Note: the PDK is modified. The flow below ran on IHP SG13G2 with a modified .lib file, in which the cells' delays, pin capacitances and power were randomly rescaled. The results are therefore not those of the original IHP SG13G2. The other PDK files (.lef, .gds, wire RC) are unchanged.

File: src/rtl/ddiff_sched.sv
// Shared sign-magnitude delayed-difference datapath, round-robin
// time-shared among NCH sample channels; results tagged with channel.
module ddiff_sched #(
    parameter  int NCH = 4,
    parameter  int W   = 16,
    localparam int CW  = $clog2(NCH)
) (
    input  logic             clk,
    input  logic             rst_n,
    input  logic             clr,
    input  logic [NCH-1:0]   in_valid,
    output logic [NCH-1:0]   in_ready,
    input  logic [NCH*W-1:0] in_mag,
    input  logic [NCH-1:0]   in_sign,
    output logic             out_valid,
    input  logic             out_ready,
    output logic [CW-1:0]    out_ch,
    output logic [W-1:0]     out_mag,
    output logic             out_sign,
    output logic             out_sat
);

    logic [NCH-1:0][W:0] prev_q, prev_d;
    logic [CW-1:0]       rr_q, rr_d;
    logic                out_valid_q, out_valid_d;
    logic [CW-1:0]       out_ch_q, out_ch_d;
    logic [W-1:0]        out_mag_q, out_mag_d;
    logic                out_sign_q, out_sign_d;
    logic                out_sat_q, out_sat_d;

    logic          slot_free;
    logic          gnt_vld;
    logic [CW-1:0] gnt;
    logic [CW-1:0] idx;
    logic          take;

    assign slot_free = !out_valid_q || out_ready;

    // Round-robin search starting at rr_q, wrapping modulo NCH
    always_comb begin
        gnt_vld = 1'b0;
        gnt     = '0;
        idx     = '0;
        for (int k = 0; k < NCH; k++) begin
            idx = CW'((int'(rr_q) + k) % NCH);
            if (!gnt_vld && in_valid[idx]) begin
                gnt_vld = 1'b1;
                gnt     = idx;
            end
        end
    end

    assign take = rst_n && slot_free && !clr && gnt_vld;

    always_comb begin
        in_ready = '0;
        if (take) begin
            in_ready[gnt] = 1'b1;
        end
    end

    logic [W-1:0] a_mag;
    logic         a_sgn_raw;
    logic         a_sgn;
    logic [W:0]   b_word;
    logic [W-1:0] b_mag;
    logic         b_sgn;
    logic [W:0]   sum;
    logic [W-1:0] diff;
    logic [W:0]   res_mag;
    logic         res_sgn;
    logic         res_sat;
    logic [W-1:0] fin_mag;
    logic         fin_sgn;

    always_comb begin
        a_mag     = '0;
        a_sgn_raw = 1'b0;
        b_word    = '0;
        for (int i = 0; i < NCH; i++) begin
            if (gnt == CW'(i)) begin
                a_mag     = in_mag[i*W +: W];
                a_sgn_raw = in_sign[i];
                b_word    = prev_q[i];
            end
        end
    end

    // A -0 input behaves as +0 both in this result and in stored history
    assign a_sgn = a_sgn_raw && (a_mag != '0);
    assign b_mag = b_word[W-1:0];
    assign b_sgn = b_word[W];

    always_comb begin
        sum     = {1'b0, a_mag} + {1'b0, b_mag};
        diff    = (a_mag >= b_mag) ? (a_mag - b_mag) : (b_mag - a_mag);
        res_mag = sum;
        res_sgn = a_sgn;
        if (a_sgn == b_sgn) begin
            res_mag = {1'b0, diff};
            res_sgn = b_sgn ? (a_mag > b_mag) : (a_mag < b_mag);
        end
        res_sat = res_mag[W];
        fin_mag = res_sat ? '1 : res_mag[W-1:0];
        fin_sgn = res_sgn && (res_mag != '0);
    end

    always_comb begin
        prev_d      = prev_q;
        rr_d        = rr_q;
        out_valid_d = out_valid_q;
        out_ch_d    = out_ch_q;
        out_mag_d   = out_mag_q;
        out_sign_d  = out_sign_q;
        out_sat_d   = out_sat_q;
        if (clr) begin
            prev_d      = '0;
            rr_d        = '0;
            out_valid_d = 1'b0;
        end else if (take) begin
            prev_d[gnt] = {a_sgn, a_mag};
            rr_d        = (int'(gnt) == NCH - 1) ? '0 : gnt + 1'b1;
            out_valid_d = 1'b1;
            out_ch_d    = gnt;
            out_mag_d   = fin_mag;
            out_sign_d  = fin_sgn;
            out_sat_d   = res_sat;
        end else if (out_valid_q && out_ready) begin
            out_valid_d = 1'b0;
        end
    end

    always_ff @(posedge clk or negedge rst_n) begin
        if (!rst_n) begin
            prev_q      <= '0;
            rr_q        <= '0;
            out_valid_q <= 1'b0;
            out_ch_q    <= '0;
            out_mag_q   <= '0;
            out_sign_q  <= 1'b0;
            out_sat_q   <= 1'b0;
        end else begin
            prev_q      <= prev_d;
            rr_q        <= rr_d;
            out_valid_q <= out_valid_d;
            out_ch_q    <= out_ch_d;
            out_mag_q   <= out_mag_d;
            out_sign_q  <= out_sign_d;
            out_sat_q   <= out_sat_d;
        end
    end

    assign out_valid = out_valid_q;
    assign out_ch    = out_ch_q;
    assign out_mag   = out_mag_q;
    assign out_sign  = out_sign_q;
    assign out_sat   = out_sat_q;

    // Sources must hold a presented sample until it is accepted
    for (genvar i = 0; i < NCH; i++) begin : g_src
        a_hold: assert property (
            @(posedge clk) disable iff (!rst_n)
            in_valid[i] && !in_ready[i] |=>
                in_valid[i] && $stable(in_mag[i*W +: W]) &&
                $stable(in_sign[i]));
    end

    a_onehot: assert property (
        @(posedge clk) disable iff (!rst_n) $onehot0(in_ready));

    a_out_hold: assert property (
        @(posedge clk) disable iff (!rst_n)
        out_valid && !out_ready && !clr |=>
            out_valid && $stable(out_mag) && $stable(out_ch) &&
            $stable(out_sign) && $stable(out_sat));

endmodule

File: config.mk
export PLATFORM = ihp-sg13g2
export DESIGN_NAME = ddiff_sched
export DESIGN_NICKNAME = d
export VERILOG_FILES = /design/src/rtl/ddiff_sched.sv
export SDC_FILE = /design/constraint.sdc
export NUM_CORES = 1
export LEC_CHECK = 0
export BUFFER_PORTS_ARGS = -buffer_cell sg13g2_buf_4
export CAP_MARGIN = 15
export CORE_AREA = 30 30 201 289
export DETAILED_ROUTE_END_ITERATION = 7
export DIE_AREA = 0 0 231 319
export GPL_TIMING_DRIVEN = 0
export LIB_FILES = /design/modified/sg13g2_stdcell_typ_1p20V_25C.lib
export PLACE_DENSITY = 0.56
export SLEW_MARGIN = 20
export SYNTH_ARGS = -nofsm -noshare
export SYNTH_HDL_FRONTEND = slang
export SYNTH_SLANG_ARGS = --single-unit
File: constraint.sdc
create_clock -name clk -period 8.9 [get_ports clk]
set_clock_uncertainty 0.1 [all_clocks]
set_input_delay 1.335 -clock clk [delete_from_list [all_inputs] [get_ports clk]]
set_output_delay 1.335 -clock clk [all_outputs]
set_load 0.02 [all_outputs]
File: ihp-sg13g2_excerpts/config.mk
# From ihp-sg13g2/config.mk (excerpt)
# The design's config.mk overrides what is set with ?=.
export DONT_USE_CELLS += \
sg13g2_lgcp_1 \
sg13g2_sighold \
sg13g2_slgcp_1 \
sg13g2_dfrbp_2
export IO_PLACER_V ?= Metal2
export IO_PLACER_H ?= Metal3
export CORE_MARGIN ?= 17.5
export PLACE_DENSITY ?= 0.65
export MIN_ROUTING_LAYER    ?= Metal2
export MAX_ROUTING_LAYER    ?= Metal5
File: ihp-sg13g2_excerpts/tech.lef
# From ihp-sg13g2/lef/sg13g2_tech.lef (excerpt)
LAYER Metal1
  TYPE ROUTING ;
  DIRECTION HORIZONTAL ;
  PITCH 0.42 ;
  WIDTH 0.16 ;
END Metal1
LAYER Metal2
  TYPE ROUTING ;
  DIRECTION VERTICAL ;
  PITCH 0.48 ;
  WIDTH 0.20 ;
END Metal2
LAYER Metal3
  TYPE ROUTING ;
  DIRECTION HORIZONTAL ;
  PITCH 0.42 ;
  WIDTH 0.20 ;
END Metal3
LAYER Metal4
  TYPE ROUTING ;
  DIRECTION VERTICAL ;
  PITCH 0.48 ;
  WIDTH 0.20 ;
END Metal4
LAYER Metal5
  TYPE ROUTING ;
  DIRECTION HORIZONTAL ;
  PITCH 0.42 ;
  WIDTH 0.20 ;
END Metal5
# From ihp-sg13g2/lef/sg13g2_stdcell.lef (excerpt)
SITE CoreSite
  CLASS CORE ;
  SIZE 0.48 BY 3.78 ;
END CoreSite
File: ihp-sg13g2_excerpts/setRC.tcl
# From ihp-sg13g2/setRC.tcl (excerpt)
# kohm/um and pF/um, for estimates until the routed wires are extracted.
set_layer_rc -layer Metal2 -resistance 2.53519E-03 -capacitance 1.69121E-04
set_layer_rc -layer Metal3 -resistance 1.54329E-03 -capacitance 1.82832E-04
set_layer_rc -layer Metal4 -resistance 6.31424E-04 -capacitance 1.66454E-04
set_layer_rc -layer Metal5 -resistance 6.84051E-04 -capacitance 8.57431E-05
set_wire_rc -signal -resistance 2.07259E-03 -capacitance 1.73072E-04
set_wire_rc -clock -resistance 2.48603E-03 -capacitance 1.44812E-04
File: ihp-sg13g2_excerpts/modified/cells.lib
/* modified .lib (not the original values) */
/* An excerpt, not the whole library; the values are the modified ones that the flow read. It holds,
   for a selection of cell families, the type with the most instances after synthesis of run 1. It
   also covers part of the worst setup path after layout of run 1. Delay tables are given for some
   arcs of that path, cut to the rows and columns near its slews and loads. Where several tables fit
   an arc's edges, the slowest sets its delay; tables that set no delay on this path are left out.
   The other tables are samples, cut to their first index points. Everything else is left out. */
/* /design/modified/sg13g2_stdcell_typ_1p20V_25C.lib (modified) */
library (sg13g2_stdcell_typ_1p20V_25C) {
  delay_model : table_lookup;
  capacitive_load_unit (1,pf);
  leakage_power_unit : "1pW";
  time_unit : "1ns";
  voltage_unit : "1V";
  nom_voltage : 1.2;
  power_lut_template (POWER_7x7ds1) {
    variable_1 : input_transition_time;
    variable_2 : total_output_net_capacitance;
  }
  lu_table_template (TIMING_DELAY_7x7ds1) {
    variable_1 : input_net_transition;
    variable_2 : total_output_net_capacitance;
  }
  power_lut_template (passive_POWER_7x1ds1) {
    variable_1 : input_transition_time;
  }
  cell (sg13g2_a21oi_1) {
    area : 9.072;
    cell_leakage_power : 129.359;
    pin (Y) {
      direction : "output";
      function : "!((A1*A2)+B1)";
    }
    pin (A1) {
      direction : "input";
      capacitance : 0.0044606;
    }
    pin (A2) {
      direction : "input";
      capacitance : 0.00451325;
    }
    pin (B1) {
      direction : "input";
      capacitance : 0.00425987;
    }
  }
  cell (sg13g2_a22oi_1) {
    area : 10.8486;
    pin (Y) {
      direction : "output";
      function : "!((A1*A2)+(B1*B2))";
      timing () {
        related_pin : "B2";
        timing_sense : negative_unate;
        timing_type : combinational;
        when : "(A1 * !A2)";
        cell_rise (TIMING_DELAY_7x7ds1) {
          index_1 ("0.0966, 0.174, 0.3294");
          index_2 ("0.001, 0.0234, 0.039");
          values ( \
            "0.102803, 0.290315, 0.411444", \
            "0.126496, 0.335494, 0.457839", \
            "0.158507, 0.415746, 0.549425" \
          );
        }
      }
    }
    pin (A1) {
      direction : "input";
      capacitance : 0.00459334;
    }
    pin (A2) {
      direction : "input";
      capacitance : 0.00458162;
    }
    pin (B1) {
      direction : "input";
      capacitance : 0.00449605;
    }
    pin (B2) {
      direction : "input";
      capacitance : 0.00446278;
    }
  }
  cell (sg13g2_and2_1) {
    area : 9.072;
    cell_leakage_power : 244.946;
    pin (X) {
      direction : "output";
      function : "(A*B)";
      timing () {
        related_pin : "A";
        timing_sense : positive_unate;
        timing_type : combinational;
        cell_rise (TIMING_DELAY_7x7ds1) {
          index_1 ("0.0186, 0.0966, 0.174");
          index_2 ("0.001, 0.0234");
          values ( \
            "0.0556899, 0.113469", \
            "0.0827292, 0.141326", \
            "0.100473, 0.159764" \
          );
        }
      }
    }
    pin (A) {
      direction : "input";
      capacitance : 0.00284767;
    }
    pin (B) {
      direction : "input";
      capacitance : 0.00284045;
    }
  }
  cell (sg13g2_buf_1) {
    area : 7.2576;
    cell_leakage_power : 116.936;
    pin (X) {
      direction : "output";
      function : "A";
    }
    pin (A) {
      direction : "input";
      capacitance : 0.00307821;
    }
  }
  cell (sg13g2_buf_2) {
    area : 9.072;
    pin (X) {
      direction : "output";
      function : "A";
      timing () {
        related_pin : "A";
        timing_sense : positive_unate;
        timing_type : combinational;
        cell_rise (TIMING_DELAY_7x7ds1) {
          index_1 ("0.3294, 0.6408");
          index_2 ("0.001, 0.0468");
          values ( \
            "0.174183, 0.261877", \
            "0.229068, 0.328034" \
          );
        }
      }
    }
    pin (A) {
      direction : "input";
      capacitance : 0.00356219;
    }
  }
  cell (sg13g2_dfrbpq_1) {
    area : 48.9888;
    cell_leakage_power : 581.988;
    pin (Q) {
      direction : "output";
      function : "IQ";
      timing () {
        related_pin : "CLK";
        timing_sense : non_unate;
        timing_type : rising_edge;
        cell_rise (TIMING_DELAY_7x7ds1) {
          index_1 ("0.0186, 0.0966, 0.174");
          index_2 ("0.001, 0.0234");
          values ( \
            "0.159438, 0.225987", \
            "0.197761, 0.264896", \
            "0.223943, 0.290955" \
          );
        }
      }
    }
    pin (CLK) {
      direction : "input";
      capacitance : 0.00276968;
      internal_power () {
        rise_power (passive_POWER_7x1ds1) {
          index_1 ("0.0186, 0.0966, 0.174");
          values ( \
            "0.0124829, 0.0120464, 0.0120762" \
          );
        }
      }
    }
    pin (D) {
      direction : "input";
      capacitance : 0.00141962;
    }
    pin (RESET_B) {
      direction : "input";
      capacitance : 0.00508666;
    }
    ff (IQ,IQN) {
      clear : "RESET_B'";
      clocked_on : "CLK";
      next_state : "D";
    }
  }
  cell (sg13g2_inv_1) {
    area : 5.4432;
    cell_leakage_power : 56.7029;
    pin (Y) {
      direction : "output";
      function : "!(A)";
      timing () {
        related_pin : "A";
        timing_sense : negative_unate;
        timing_type : combinational;
        cell_rise (TIMING_DELAY_7x7ds1) {
          index_1 ("0.0186, 0.0966, 0.174");
          index_2 ("0.001, 0.0234");
          values ( \
            "0.0296132, 0.122252", \
            "0.0573601, 0.183426", \
            "0.0712214, 0.231883" \
          );
        }
      }
    }
    pin (A) {
      direction : "input";
      capacitance : 0.00384238;
    }
  }
  cell (sg13g2_mux4_1) {
    area : 38.1024;
    cell_leakage_power : 534.721;
    pin (X) {
      direction : "output";
      function : "(A0*(!S0*!S1))+(A1*(S0*!S1))+(A2*(!S0*S1))+(A3*(S0*S1))";
      timing () {
        related_pin : "S1";
        timing_sense : negative_unate;
        timing_type : combinational;
        when : "(A0 * !A2 * !S0)";
        cell_fall (TIMING_DELAY_7x7ds1) {
          index_1 ("0.174, 0.3294, 0.6408");
          index_2 ("0.0234, 0.039, 0.0648, 0.108");
          values ( \
            "0.270935, 0.31482, 0.382048, 0.490507", \
            "0.304331, 0.347967, 0.414933, 0.522794", \
            "0.351829, 0.395801, 0.463195, 0.57068" \
          );
        }
      }
      internal_power () {
        related_pin : "S1";
        rise_power (POWER_7x7ds1) {
          index_1 ("0.0186, 0.0966");
          index_2 ("0.001, 0.0234");
          values ( \
            "0.00676719, 0.00703946", \
            "0.00703418, 0.00736397" \
          );
        }
      }
    }
    pin (A0) {
      direction : "input";
      capacitance : 0.00319976;
    }
    pin (A1) {
      direction : "input";
      capacitance : 0.0031737;
    }
    pin (A2) {
      direction : "input";
      capacitance : 0.00319821;
    }
    pin (A3) {
      direction : "input";
      capacitance : 0.00326923;
    }
    pin (S0) {
      direction : "input";
      capacitance : 0.0094861;
    }
    pin (S1) {
      direction : "input";
      capacitance : 0.00577076;
    }
  }
  cell (sg13g2_nand2_1) {
    area : 7.2576;
    cell_leakage_power : 95.0574;
    pin (Y) {
      direction : "output";
      function : "!(A*B)";
      timing () {
        related_pin : "A";
        timing_sense : negative_unate;
        timing_type : combinational;
        cell_rise (TIMING_DELAY_7x7ds1) {
          index_1 ("0.0966, 0.174");
          index_2 ("0.039, 0.0648");
          values ( \
            "0.13769, 0.194423", \
            "0.168613, 0.227495" \
          );
        }
      }
      internal_power () {
        related_pin : "B";
        rise_power (POWER_7x7ds1) {
          index_1 ("0.0186, 0.0966, 0.174");
          index_2 ("0.001, 0.0234");
          values ( \
            "0.0012468, 0.0013411", \
            "0.00114929, 0.00125409", \
            "0.00122365, 0.00121467" \
          );
        }
      }
    }
    pin (A) {
      direction : "input";
      capacitance : 0.00360741;
    }
    pin (B) {
      direction : "input";
      capacitance : 0.00372265;
    }
  }
  cell (sg13g2_nor2_1) {
    area : 7.2576;
    cell_leakage_power : 123.556;
    pin (Y) {
      direction : "output";
      function : "!(A+B)";
    }
    pin (A) {
      direction : "input";
      capacitance : 0.00361841;
    }
    pin (B) {
      direction : "input";
      capacitance : 0.00347368;
    }
  }
  cell (sg13g2_nor2b_2) {
    area : 12.7008;
    pin (Y) {
      direction : "output";
      function : "!(A+!B_N)";
      timing () {
        related_pin : "B_N";
        timing_sense : positive_unate;
        timing_type : combinational;
        cell_fall (TIMING_DELAY_7x7ds1) {
          index_1 ("0.0186, 0.0966");
          index_2 ("0.001, 0.0468, 0.078");
          values ( \
            "0.102973, 0.190772, 0.243882", \
            "0.157055, 0.246397, 0.299607" \
          );
        }
      }
    }
    pin (A) {
      direction : "input";
      capacitance : 0.00674926;
    }
    pin (B_N) {
      direction : "input";
      capacitance : 0.00318976;
    }
  }
  cell (sg13g2_o21ai_1) {
    area : 9.072;
    cell_leakage_power : 124.107;
    pin (Y) {
      direction : "output";
      function : "!((A1+A2)*B1)";
      timing () {
        related_pin : "A1";
        timing_sense : negative_unate;
        timing_type : combinational;
        cell_fall (TIMING_DELAY_7x7ds1) {
          index_1 ("0.174, 0.3294");
          index_2 ("0.001, 0.0234");
          values ( \
            "0.135728, 0.31151", \
            "0.16832, 0.384369" \
          );
        }
      }
    }
    pin (A1) {
      direction : "input";
      capacitance : 0.00424815;
    }
    pin (A2) {
      direction : "input";
      capacitance : 0.00420916;
    }
    pin (B1) {
      direction : "input";
      capacitance : 0.00404413;
    }
  }
  cell (sg13g2_or2_1) {
    area : 9.072;
    cell_leakage_power : 136.725;
    pin (X) {
      direction : "output";
      function : "(A+B)";
      timing () {
        related_pin : "A";
        timing_sense : positive_unate;
        timing_type : combinational;
        cell_rise (TIMING_DELAY_7x7ds1) {
          index_1 ("0.0186, 0.0966, 0.174");
          index_2 ("0.001, 0.0234, 0.039");
          values ( \
            "0.0620034, 0.134575, 0.182351", \
            "0.102883, 0.176031, 0.223865", \
            "0.129247, 0.20335, 0.25114" \
          );
        }
      }
    }
    pin (A) {
      direction : "input";
      capacitance : 0.0033575;
    }
    pin (B) {
      direction : "input";
      capacitance : 0.00312408;
    }
  }
  cell (sg13g2_xnor2_1) {
    area : 14.5152;
    cell_leakage_power : 188.924;
    pin (Y) {
      direction : "output";
      function : "!(A^B)";
    }
    pin (A) {
      direction : "input";
      capacitance : 0.00697102;
    }
    pin (B) {
      direction : "input";
      capacitance : 0.0063095;
    }
  }
  cell (sg13g2_xor2_1) {
    area : 14.5152;
    pin (X) {
      direction : "output";
      function : "(A^B)";
      timing () {
        related_pin : "B";
        timing_sense : positive_unate;
        timing_type : combinational;
        when : "!A";
        cell_fall (TIMING_DELAY_7x7ds1) {
          index_1 ("0.0966, 0.174");
          index_2 ("0.001, 0.0234, 0.039");
          values ( \
            "0.133492, 0.207695, 0.249931", \
            "0.158785, 0.234856, 0.277597" \
          );
        }
      }
    }
    pin (A) {
      direction : "input";
      capacitance : 0.00712413;
    }
    pin (B) {
      direction : "input";
      capacitance : 0.00636816;
    }
  }
}
The following results are with the modified .lib, not the original.
# Cells and area after synthesis of run 1, for the excerpt's cell types
# synth_cell_usage
cell	count	total_area_um2
nand2_1	139	1008.8
o21ai_1	111	1007.0
dfrbpq_1	91	4458.0
inv_1	67	364.7
buf_1	46	333.8
mux4_1	43	1638.4
a21oi_1	42	381.0
nor2_1	42	304.8
xnor2_1	17	246.8
and2_1	15	136.1
buf_2	15	136.1
a22oi_1	14	151.9
or2_1	10	90.7
xor2_1	7	101.6
nor2b_2	1	12.7
types not in the excerpt (21)	213	2589.1
total	873	12961.5

# Cell delays on the worst setup path of the routed design of run 1
# Extracted parasitics: loads include the wires, and delays are computed at the effective capacitance, not at the whole load.
# layout_path_start
kind	input-to-reg
port_arrival_ns	1.3350
# layout_path_arcs
cell	arc	edges	input_wire_delay_ns	in_slew_ns	fanout	output_load_pF	cell_delay_ns
buf_4	A to X	fall to fall	0.0001	0.0002	4	0.0175	0.0741
nor2b_2	B_N to Y	fall to fall	0.0002	0.0307	1	0.0062	0.1214
a221oi_1	B2 to Y	fall to rise	0.0001	0.0404	6	0.0434	0.6570
nand2b_1	A_N to Y	rise to rise	0.0006	0.7855	1	0.0124	0.1805
buf_8	A to X	rise to rise	0.0001	0.0683	5	0.0699	0.1216
buf_16	A to X	rise to rise	0.0010	0.0545	3	0.0526	0.0945
buf_1	A to X	rise to rise	0.0014	0.0317	8	0.1104	0.4125
buf_4	A to X	rise to rise	0.0039	0.5137	3	0.0249	0.2819
buf_1	A to X	rise to rise	0.0000	0.0692	8	0.0918	0.3725
buf_2	A to X	rise to rise	0.0013	0.4287	3	0.0404	0.2694
buf_1	A to X	rise to rise	0.0002	0.1136	8	0.1049	0.4305
mux4_1	S1 to X	rise to fall	0.0013	0.4894	5	0.0414	0.3780
nor4_1	C to Y	fall to rise	0.0019	0.1709	1	0.0053	0.2810
nand4_1	D to Y	rise to fall	0.0000	0.2519	1	0.0128	0.1909
nand2_1	A to Y	fall to rise	0.0003	0.1620	7	0.0481	0.1840
xnor2_1	A to Y	rise to rise	0.0005	0.1673	2	0.0248	0.2996
buf_1	A to X	rise to rise	0.0004	0.2811	3	0.0300	0.2404
buf_1	A to X	rise to rise	0.0002	0.1477	8	0.0619	0.3067
buf_1	A to X	rise to rise	0.0014	0.2922	3	0.0293	0.2407
buf_1	A to X	rise to rise	0.0001	0.1444	8	0.0547	0.2841
o21ai_1	A1 to Y	rise to fall	0.0015	0.2593	1	0.0071	0.2072
xor2_1	B to X	fall to fall	0.0001	0.1292	1	0.0079	0.1672
a22oi_1	B2 to Y	fall to rise	0.0001	0.1110	1	0.0025	0.1204
# layout_capture
arrival_ns	7.2674
required_time_ns	9.0671
slack_ns	1.7996

The following results are with the modified .lib, not the original.
==> results of run 1 <==
==> state kept, by name, indices dropped and copies added (netlist names) <==
signal and flops:
rr_q 2, out_ch 2, prev_q 68, out_sign 1
out_valid 1, out_mag 16, out_sat 1
==> metal layers <==
metal / part of all wire / wire, microns / GRT usage
Metal5: 0.000095 / 4 / 0
Metal3: 0.37 / 15800 / 0.0990
Metal2: 0.51 / 21600 / 0.200
Metal4: 0.12 / 4890 / 0.0161
==> power by group through the flow <==
stage,Clock [mW],Sequential [mW],Combinational (mW)
floorplan,0,0.751,0.274
detailed placement,0,0.735,0.488
finish,0.459,0.727,0.483
CTS,0.462,0.728,0.489
global route,0.477,0.731,0.528
global placement,0,0.734,0.465
==> worst paths after layout <==
kind                       slack [ns]           to  depth (start not counted)   startpoint
setup / recovery                 1.80   out_mag[7]                         23  in_valid[2]
setup reg to reg                 2.56   out_mag[7]                         22      rr_q[1]
hold / removal                   0.21   prev_q[48]                          2   prev_q[48]
hold reg to reg                  0.21   prev_q[48]                          2   prev_q[48]
max in group asynchronous        6.44   prev_q[54]                          5        rst_n
min in group asynchronous        1.30  out_mag[15]                          2        rst_n
==> per-stage QoR <==
stage	cell area, sq um	setup slack (ns)	hold WS [ns]	std cells	total power, mW
global route	15600	1.35	0.223	1057	1.74
global placement	14400	2.73	0.194	972	1.20
detailed placement	14900	1.28	0.199	1035	1.22
finish	15600	1.80	0.212	1057	1.67
CTS	15600	1.72	0.209	1057	1.68
floorplan	13000	3.93	0.185	873	1.02
==> placed cells by master (no fill, tap or decap), types with 8 or more instances in the layout <==
| cell | n |
|---|---|
| nand2_1 | 139 |
| buf_1 | 114 |
| o21ai_1 | 111 |
| buf_4 | 107 |
| dfrbpq_1 | 91 |
| inv_1 | 67 |
| mux4_1 | 43 |
| a21oi_1 | 42 |
| nor2_1 | 42 |
| a21o_1 | 31 |
| nor3_1 | 27 |
| nand3_1 | 23 |
| a221oi_1 | 22 |
| nand2b_1 | 19 |
| buf_16 | 17 |
| xnor2_1 | 17 |
| buf_2 | 15 |
| and2_1 | 15 |
| a22oi_1 | 14 |
| nor2b_1 | 12 |
| nor4_1 | 11 |
| or2_1 | 10 |
| and3_1 | 9 |
| mux2_1 | 8 |
==> final cells by class <==
| cell class | instances | area, sq um |
|---|---|---|
| Timing Repair Buffer | 162 | 1890 |
| Buffer | 74 | 726 |
| Sequential cell | 91 | 4460 |
| Inverter | 67 | 365 |
| Clock buffer | 22 | 786 |
| Multi-Input combinational cell | 641 | 7410 |
| Fill cell | 2882 | 28200 |
==> critical path: stages <==
cell and delay (ns):
buf_4 0.07, nor2b_2 0.12, a221oi_1 0.66, nand2b_1 0.18, buf_8 0.12, buf_16 0.09, buf_1 0.41, buf_4 0.28
buf_1 0.37, buf_2 0.27, buf_1 0.43, mux4_1 0.38, nor4_1 0.28, nand4_1 0.19, nand2_1 0.18, xnor2_1 0.30
buf_1 0.24, buf_1 0.31, buf_1 0.24, buf_1 0.28, o21ai_1 0.21, xor2_1 0.17, a22oi_1 0.12
==> cell families (layout without fill, tap and decap cells) <==
logic type      after synthesis  in the layout
simple gates                344            344
compound gates              222            222
buf+inv                     141            325
flops                        91             91
mux                          51             51
xor+xnor                     24             24
==> metrics.cfg, run 1 <==
[status]
status = finished with violations
violations = fanout limit

[setup_path]
crit_path_end_kind = flip-flop
worst-setup-path-type = in -> reg
startpoint_type = input port
worstPathArrival_ns = 7.27
cp.required_ns = 9.07
crit_fanout = 8

[clock_network]
post_cts_resized = 0
cts_setup_buffers = 0
clk_pin_slew_worst_paths_ns = 0.04
clkSinkCount = 91
insertion_delay_ns = 0.41
h-tree-depth = 4
ctsRootBufferMaster = buf_8
ctsLongestPathBuffers = 2
cts_buffers = 17
cts_tree = done
holdBufCountCts = 0

[logic_synthesis]
synthTopCellsByCount = nand2_1 (139), o21ai_1 (111), dfrbpq_1 (91)
yosys_warnings = 1
synth_top_area_share = 0.344
yosysMostFrequentCell = nand2_1
syn_area_sq_mm = 0.0130
synth-main-ff-cell = dfrbpq_1
synth_compound_area_frac = 0.176
synth_area_leader_cell = dfrbpq_1
synth.distinct_cells = 36
synth_comb_area_leader = simple AND/OR/NAND/NOR gates
seq_area_frac_synth = 0.344
synthXorXnorAreaFrac = 0.0269
synth_mux_area_frac = 0.138
ys_top_cells_by_area = dfrbpq_1 (34%), mux4_1 (13%), nand2_1 (7.8%)
synth_cells = 873
avgSynthCellArea_sq_um = 14.8
ys_ff_latch = 91
synthSimpleGateAreaFrac = 0.231
syn_nets = 949

[detailed_routing]
ant_nets = 0
drt-initial-drc-count = 657
num_vias = 7548
drtPass1Iterations = 5
post_drt_wl_per_cell_microns = 40.0
drc = 0
via_per_inst = 7.14
drt_wl_total_mm = 42.3

[power]
internal-power_mw = 1.21
p_leak_nw = 3110
p_seq_frac = 0.436
switching_share = 0.276
ir_drop_mv = 3.34
pwr-share-comb = 0.289
p_sw_mw = 0.460
p_clk_frac = 0.275
power_density_mw_per_mm2 = 107

[final_layout]
fin_util = 0.357
diodes = 0
drive_gt1_frac = 0.149
syn_to_final_growth_pct = 20.7
nets = 1130

[sta]
timing.setup.tns_ns = 0
max-slew-margin-rel = 0.581
fin_crit_ns = 7.10
fin_crit_sh = 0.798
drv_fanout = 1
fmax_ghz = 0.141
setup_violations = 0
rsz0062_at_grt = false
finalMaxSlewViolations = 0
tightest_slew_ns = 1.05
hold_violations = 0

[floorplan]
core-area_sq_mm = 0.0438
start_util = 0.296
die_area_sq_mm = 0.0737
die-width_microns = 231
io_pins = 101
dieHeight_microns = 319
taps = 0
rows = 68

[global_route]
track_usage = 0.0755
antenna_found_initial = 0
grt_max_degree = 17
grt_pass1_vias = 7359
grt_overflow = 0
grt_pass1_wl_mm = 59.8

[flow_run]
max_cap_violations = 0

[placement]
io_buffers = 99
gp_congestion = 0.523
dp_hpwl_mm = 36.0

[hold_path]
hp-class = reg -> reg

(Power assumes the default switching activity.)
==> run 2, diff against run 1 <==
--- a/config.mk
+++ b/config.mk
@@ -5,14 +5,15 @@
 export SDC_FILE = /design/constraint.sdc
 export NUM_CORES = 1
 export LEC_CHECK = 0
+export ABC_AREA = 1
 export BUFFER_PORTS_ARGS = -buffer_cell sg13g2_buf_4
 export CAP_MARGIN = 15
-export CORE_AREA = 30 30 201 289
+export CORE_AREA = 30 30 198 284
 export DETAILED_ROUTE_END_ITERATION = 7
-export DIE_AREA = 0 0 231 319
+export DIE_AREA = 0 0 228 314
 export GPL_TIMING_DRIVEN = 0
 export LIB_FILES = /design/modified/sg13g2_stdcell_typ_1p20V_25C.lib
-export PLACE_DENSITY = 0.56
+export PLACE_DENSITY = 0.58
 export SLEW_MARGIN = 20
 export SYNTH_ARGS = -nofsm -noshare
 export SYNTH_HDL_FRONTEND = slang
==> constraint.sdc (replaced) <==
create_clock -name clk -period 6.3 [get_ports clk]
set_clock_uncertainty 0.1 [all_clocks]
set_input_delay 0.945 -clock clk [delete_from_list [all_inputs] [get_ports clk]]
set_output_delay 0.945 -clock clk [all_outputs]
set_load 0.02 [all_outputs]
The following results are with the modified .lib, not the original.
==> metrics.cfg, run 2 <==
[logic_synthesis]
synth_area_leader_cell = dfrbpq_1
yosysMostFrequentCell = nand2_1
yosys_warnings = 1
ys_top_cells_by_area = dfrbpq_1 (36%), nand2_1 (19%), o21ai_1 (8.2%)
synthTopCellsByCount = nand2_1 (322), o21ai_1 (113), inv_1 (103)
synth-main-ff-cell = dfrbpq_1
synth_cells = 1000
synth_top_area_share = 0.358
avgSynthCellArea_sq_um = 12.5
syn_nets = 1076
synth.distinct_cells = 35
seq_area_frac_synth = 0.358
ys_ff_latch = 91
syn_area_sq_mm = 0.0125

[floorplan]
die_area_sq_mm = 0.0716
die-width_microns = 228
rows = 67
dieHeight_microns = 314
taps = 0
start_util = 0.294
core-area_sq_mm = 0.0424
io_pins = 101

[power]
power_density_mw_per_mm2 = 190
ir_drop_mv = 4.59
p_leak_nw = 3020

[sta]
hold_violations = 0
whs_ns = 0.216
max-slew-margin-rel = 0.633
finalMaxSlewViolations = 0
setup_violations = 0
fmax_ghz = 0.172
tightest_slew_ns = 0.921
timing.setup.tns_ns = 0
setup_ws_ns = 0.475
fin_crit_sh = 0.925
fin_crit_ns = 5.82
drv_fanout = 1
rsz0062_at_grt = false

[clock_network]
cts_buffers = 17
cts_tree = done
insertion_delay_ns = 0.40
clkSinkCount = 91
cts_setup_buffers = 0
clk_pin_slew_worst_paths_ns = 0.04
h-tree-depth = 4
holdBufCountCts = 0
ctsLongestPathBuffers = 2
ctsRootBufferMaster = buf_8

[setup_path]
worstPathArrival_ns = 6.02
cpMaxStageDelayCell = buf_1
cp.required_ns = 6.49
max_stage_delay_ns = 0.45
worst-setup-path-type = reg -> reg
crit_fanout = 8
crit_path_end_kind = flip-flop
path_common_cell = nand2_2
reg2reg_slack_ns = 0.48
startpoint_type = flip-flop
r2r-start = rr_q[0]
reg2reg_to = out_mag[2]
worstRegToRegCells = 38

[detailed_routing]
ant_nets = 0
drt-initial-drc-count = 453
drtPass1Iterations = 4
drt_wl_total_mm = 37.9
drc = 0
num_vias = 7307
post_drt_wl_per_cell_microns = 32.2
via_per_inst = 6.21

[hold_path]
hp-class = reg -> reg
min_to = prev_q[60]
holdCritStartpoint = prev_q[60]
min_path_cells = 2

[global_route]
track_usage = 0.0703
grt_pass1_wl_mm = 54.2
antenna_found_initial = 0
grt_max_degree = 17
grt_pass1_vias = 7088
grt_overflow = 0

[status]
status = finished with violations
violations = fanout limit

[final_layout]
syn_to_final_growth_pct = 21.1
layout_commonest_cell = nand2_1
drive_gt1_frac = 0.199
most-common-layout-cells = nand2_1 (322), o21ai_1 (113), buf_4 (104)
top_register = prev_q
fillers = 2852
largest_reg_flops = 68
nets = 1249
stdcell_area_sq_mm = 0.0151
diodes = 0

[placement]
dp_hpwl_mm = 31.6
io_buffers = 99
post_dp_cell_area_sq_mm = 0.0143
gp_congestion = 0.506
post-place-ws_ns = -0.0917

[flow_run]
max_cap_violations = 0

==> run 2: cell types whose count changed after synthesis, moves of 27 or more <==
| cell | before | now |
|---|---|---|
| nand2_1 | 139 | 322 |
| nand2_2 | 0 | 38 |
| a21o_1 | 31 | 1 |
| nor3_1 | 27 | 0 |
| mux4_1 | 43 | 0 |
| nand3_1 | 23 | 72 |
| inv_1 | 67 | 103 |
| buf_1 | 46 | 14 |
| a21oi_1 | 42 | 12 |
==> run 2: layer usage <==
layer	global-route usage	wire length [microns]	vias up
Metal1	-	-	3600
Metal2	0.185	19600	3403
Metal3	0.102	15600	304
Metal4	0.00415	2740	0
Metal5	0	0	-
==> run 2: worst max-delay path, delay by kind of cell, from the launching register on <==
kind | cells | cell delay [ns]
simple gates | 18 | 1.71
buf+inv | 17 | 3.13
flops | 1 | 0.30
xor+xnor | 1 | 0.16
compound gates | 2 | 0.31
==> run 2: metrics by stage <==
stage | std cells | total power, mW | util
finish | 1176 | 2.87 | 0.356
detailed placement | 1154 | 2.23 | 0.337
global route | 1176 | 3.02 | 0.356
global placement | 1099 | 2.17 | 0.328
floorplan | 1000 | 1.83 | -
CTS | 1176 | 2.88 | 0.356
==> run 2: cells by family after synthesis <==
group	share of synthesized area
AND/OR/NAND/NOR	0.392
buffers and inverters	0.121
AO/OA/AOI/OAI	0.113
flip-flops	0.358
XOR/XNOR	0.0128
multiplexers	0.00306
==> run 2: where the power goes <==
part           switching [mW]  total (mW)  internal, mW
logic                   0.763        1.16         0.399
registers              0.0348        1.05          1.02
clock network           0.220       0.655         0.432
==> run 2: worst max-delay path by stage <==
stage	from	to	slack, ns	cells past startpoint
final	rr_q[0]	out_mag[2]	0.48	38
after CTS	rr_q[0]	out_mag[4]	0.33	38
after floorplan	in_valid[0]	out_mag[10]	2.57	32
after global placement	in_valid[0]	out_mag[8]	1.76	28
after detailed placement	in_valid[0]	out_mag[4]	-0.09	38
after global routing	rr_q[0]	out_mag[2]	0.08	38
==> run 2: area by class of cell <==
cell class / instances / area, sq um / share of cell area
sequential: 91 / 4460 / 0.296
clock buffer: 22 / 786 / 0.0521
timing repair buffer: 154 / 1840 / 0.122
inverter: 126 / 787 / 0.0522
buffer: 38 / 724 / 0.0480
multi-input combinational: 745 / 6490 / 0.430
==> run 2: timing repair <==
item,CTS,global route
setup endpoints to repair,0,3
gates resized for setup,0,1
endpoints found under the hold margin,0,0
==> run 3, diff against run 2 <==
--- a/config.mk
+++ b/config.mk
@@ -8,9 +8,9 @@
 export ABC_AREA = 1
 export BUFFER_PORTS_ARGS = -buffer_cell sg13g2_buf_4
 export CAP_MARGIN = 15
-export CORE_AREA = 30 30 198 284
+export CORE_AREA = 30 30 259 217
 export DETAILED_ROUTE_END_ITERATION = 7
-export DIE_AREA = 0 0 228 314
+export DIE_AREA = 0 0 289 247
 export GPL_TIMING_DRIVEN = 0
 export LIB_FILES = /design/modified/sg13g2_stdcell_typ_1p20V_25C.lib
 export PLACE_DENSITY = 0.58
The following results are with the modified .lib, not the original.
==> metrics.cfg, run 3 (synthesis gave the netlist of run 2 again) <==
[detailed_routing]
num_vias = 7015
drtPass1Iterations = 5
drt-initial-drc-count = 319
post_drt_wl_per_cell_microns = 31.9
drc = 0
drt_wl_total_mm = 37.4
ant_nets = 0
via_per_inst = 5.97

[floorplan]
rows = 49
dieHeight_microns = 247
taps = 0
die_area_sq_mm = 0.0714
io_pins = 101
core-area_sq_mm = 0.0423
start_util = 0.294
die-width_microns = 289

[clock_network]
holdBufCountCts = 0
clk_pin_slew_worst_paths_ns = 0.04
h-tree-depth = 4
insertion_delay_ns = 0.41
cts_buffers = 17
cts_setup_buffers = 0
cts_tree = done
post_cts_resized = 0
ctsRootBufferMaster = buf_8
ctsLongestPathBuffers = 2
clkSinkCount = 91

[power]
power_density_mw_per_mm2 = 191
p_leak_nw = 3010
ir_drop_mv = 18.6

[sta]
whs_ns = 0.218
finalMaxSlewViolations = 0
fmax_ghz = 0.177
setup_ws_ns = 0.642
tightest_slew_ns = 0.809
timing.setup.tns_ns = 0
fin_crit_sh = 0.898
fin_crit_ns = 5.66
hold_violations = 0
drv_fanout = 1
setup_violations = 0
rsz0062_at_grt = false
max-slew-margin-rel = 0.677

[global_route]
grt_use_metal4 = 0.00173
grt_overflow = 0
grt_pass1_vias = 7327
grt_pass1_wl_mm = 54.5
grt_use_metal3 = 0.136
grt_max_degree = 17
antenna_found_initial = 0
metal2_usage = 0.137
grt-busiest-layer = Metal2
track_usage = 0.0688

[hold_path]
min_path_cells = 2
holdCritStartpoint = prev_q[1]
hp-class = reg -> reg

[final_layout]
syn_to_final_growth_pct = 21.0
drive_gt1_frac = 0.198
final-instance-count-excl-fill = 1175
multi_input_area_sq_mm = 0.00649
seq_area_sq_mm = 0.00446
layout_commonest_cell = nand2_1
most-common-layout-cells = nand2_1 (322), o21ai_1 (113), buf_4 (104)
fillers = 2831
top_register = prev_q
nets = 1248
stdcell_area_sq_mm = 0.0151
largest_reg_flops = 68
diodes = 0

[setup_path]
r2r-start = rr_q[0]
critPathLaunch = in_valid[1]
worstRegToRegCells = 39
path_buf_inv = 16
cp.required_ns = 6.50
max_stage_delay_ns = 0.36
path_common_cell = nand2_2
startpoint_type = input port
worstPathArrival_ns = 5.86
cpMaxStageDelayCell = buf_1
worst-setup-path-type = in -> reg
crit_path_end_kind = flip-flop
crit_family = buffers and inverters
crit_fanout = 8
cp.depth = 40

[status]
violations = fanout limit
status = finished with violations

[placement]
post_dp_cell_area_sq_mm = 0.0143
post-place-ws_ns = 0.234
dp_hpwl_mm = 31.1
dpl.cell_count = 1153
io_buffers = 99
gp_congestion = 0.528

[flow_run]
max_cap_violations = 0

==> run 3: changes by cell type in the layout (fill, tap and decap cells not counted), sizes merged <==
cell / before / now
buf: 214 / 213
==> run 3: worst min-delay path, delay by kind of cell, from the launching register on <==
family,cells,cell delay [ns]
AO/OA/AOI/OAI,1,0.05
flip-flops,1,0.19
AND/OR/NAND/NOR,1,0.04
==> run 3: metal layers <==
layer | wire, microns | vias to the layer above
Metal4 | 1060 | 2
Metal3 | 20300 | 153
Metal5 | 1 | -
Metal2 | 16000 | 3253
Metal1 | - | 3607
==> run 3: path summary, 6_finish.rpt <==
| path | endpoint | slack, ns |
|---|---|---|
| max reg2reg | out_mag[7] | 0.66 |
| min in group asynchronous | prev_q[59] | 1.16 |
| max in group asynchronous | prev_q[23] | 4.20 |
| min reg2reg | prev_q[1] | 0.22 |
| min | prev_q[1] | 0.22 |
| max | out_mag[7] | 0.64 |
==> run 3: power breakdown <==
| group | internal [mW] | switching [mW] |
|---|---|---|
| Combinational | 0.398 | 0.771 |
| Sequential | 1.02 | 0.0371 |
| Clock | 0.432 | 0.216 |
| Total | 1.85 | 1.02 |
==> run 3: layout make-up <==
class | instances | area share
repair buffers | 153 | 0.121
inverters | 126 | 0.0522
multi-input cells | 745 | 0.431
plain buffers | 38 | 0.0480
flip-flops and latches | 91 | 0.296
clock buffers | 22 | 0.0521
==> run 3: metrics by stage <==
step | util | power (mW)
after CTS | 0.356 | 2.88
after detailed placement | 0.338 | 2.23
after global placement | 0.328 | 2.18
final | 0.356 | 2.87
after floorplan | - | 1.83
after global routing | 0.356 | 3.02
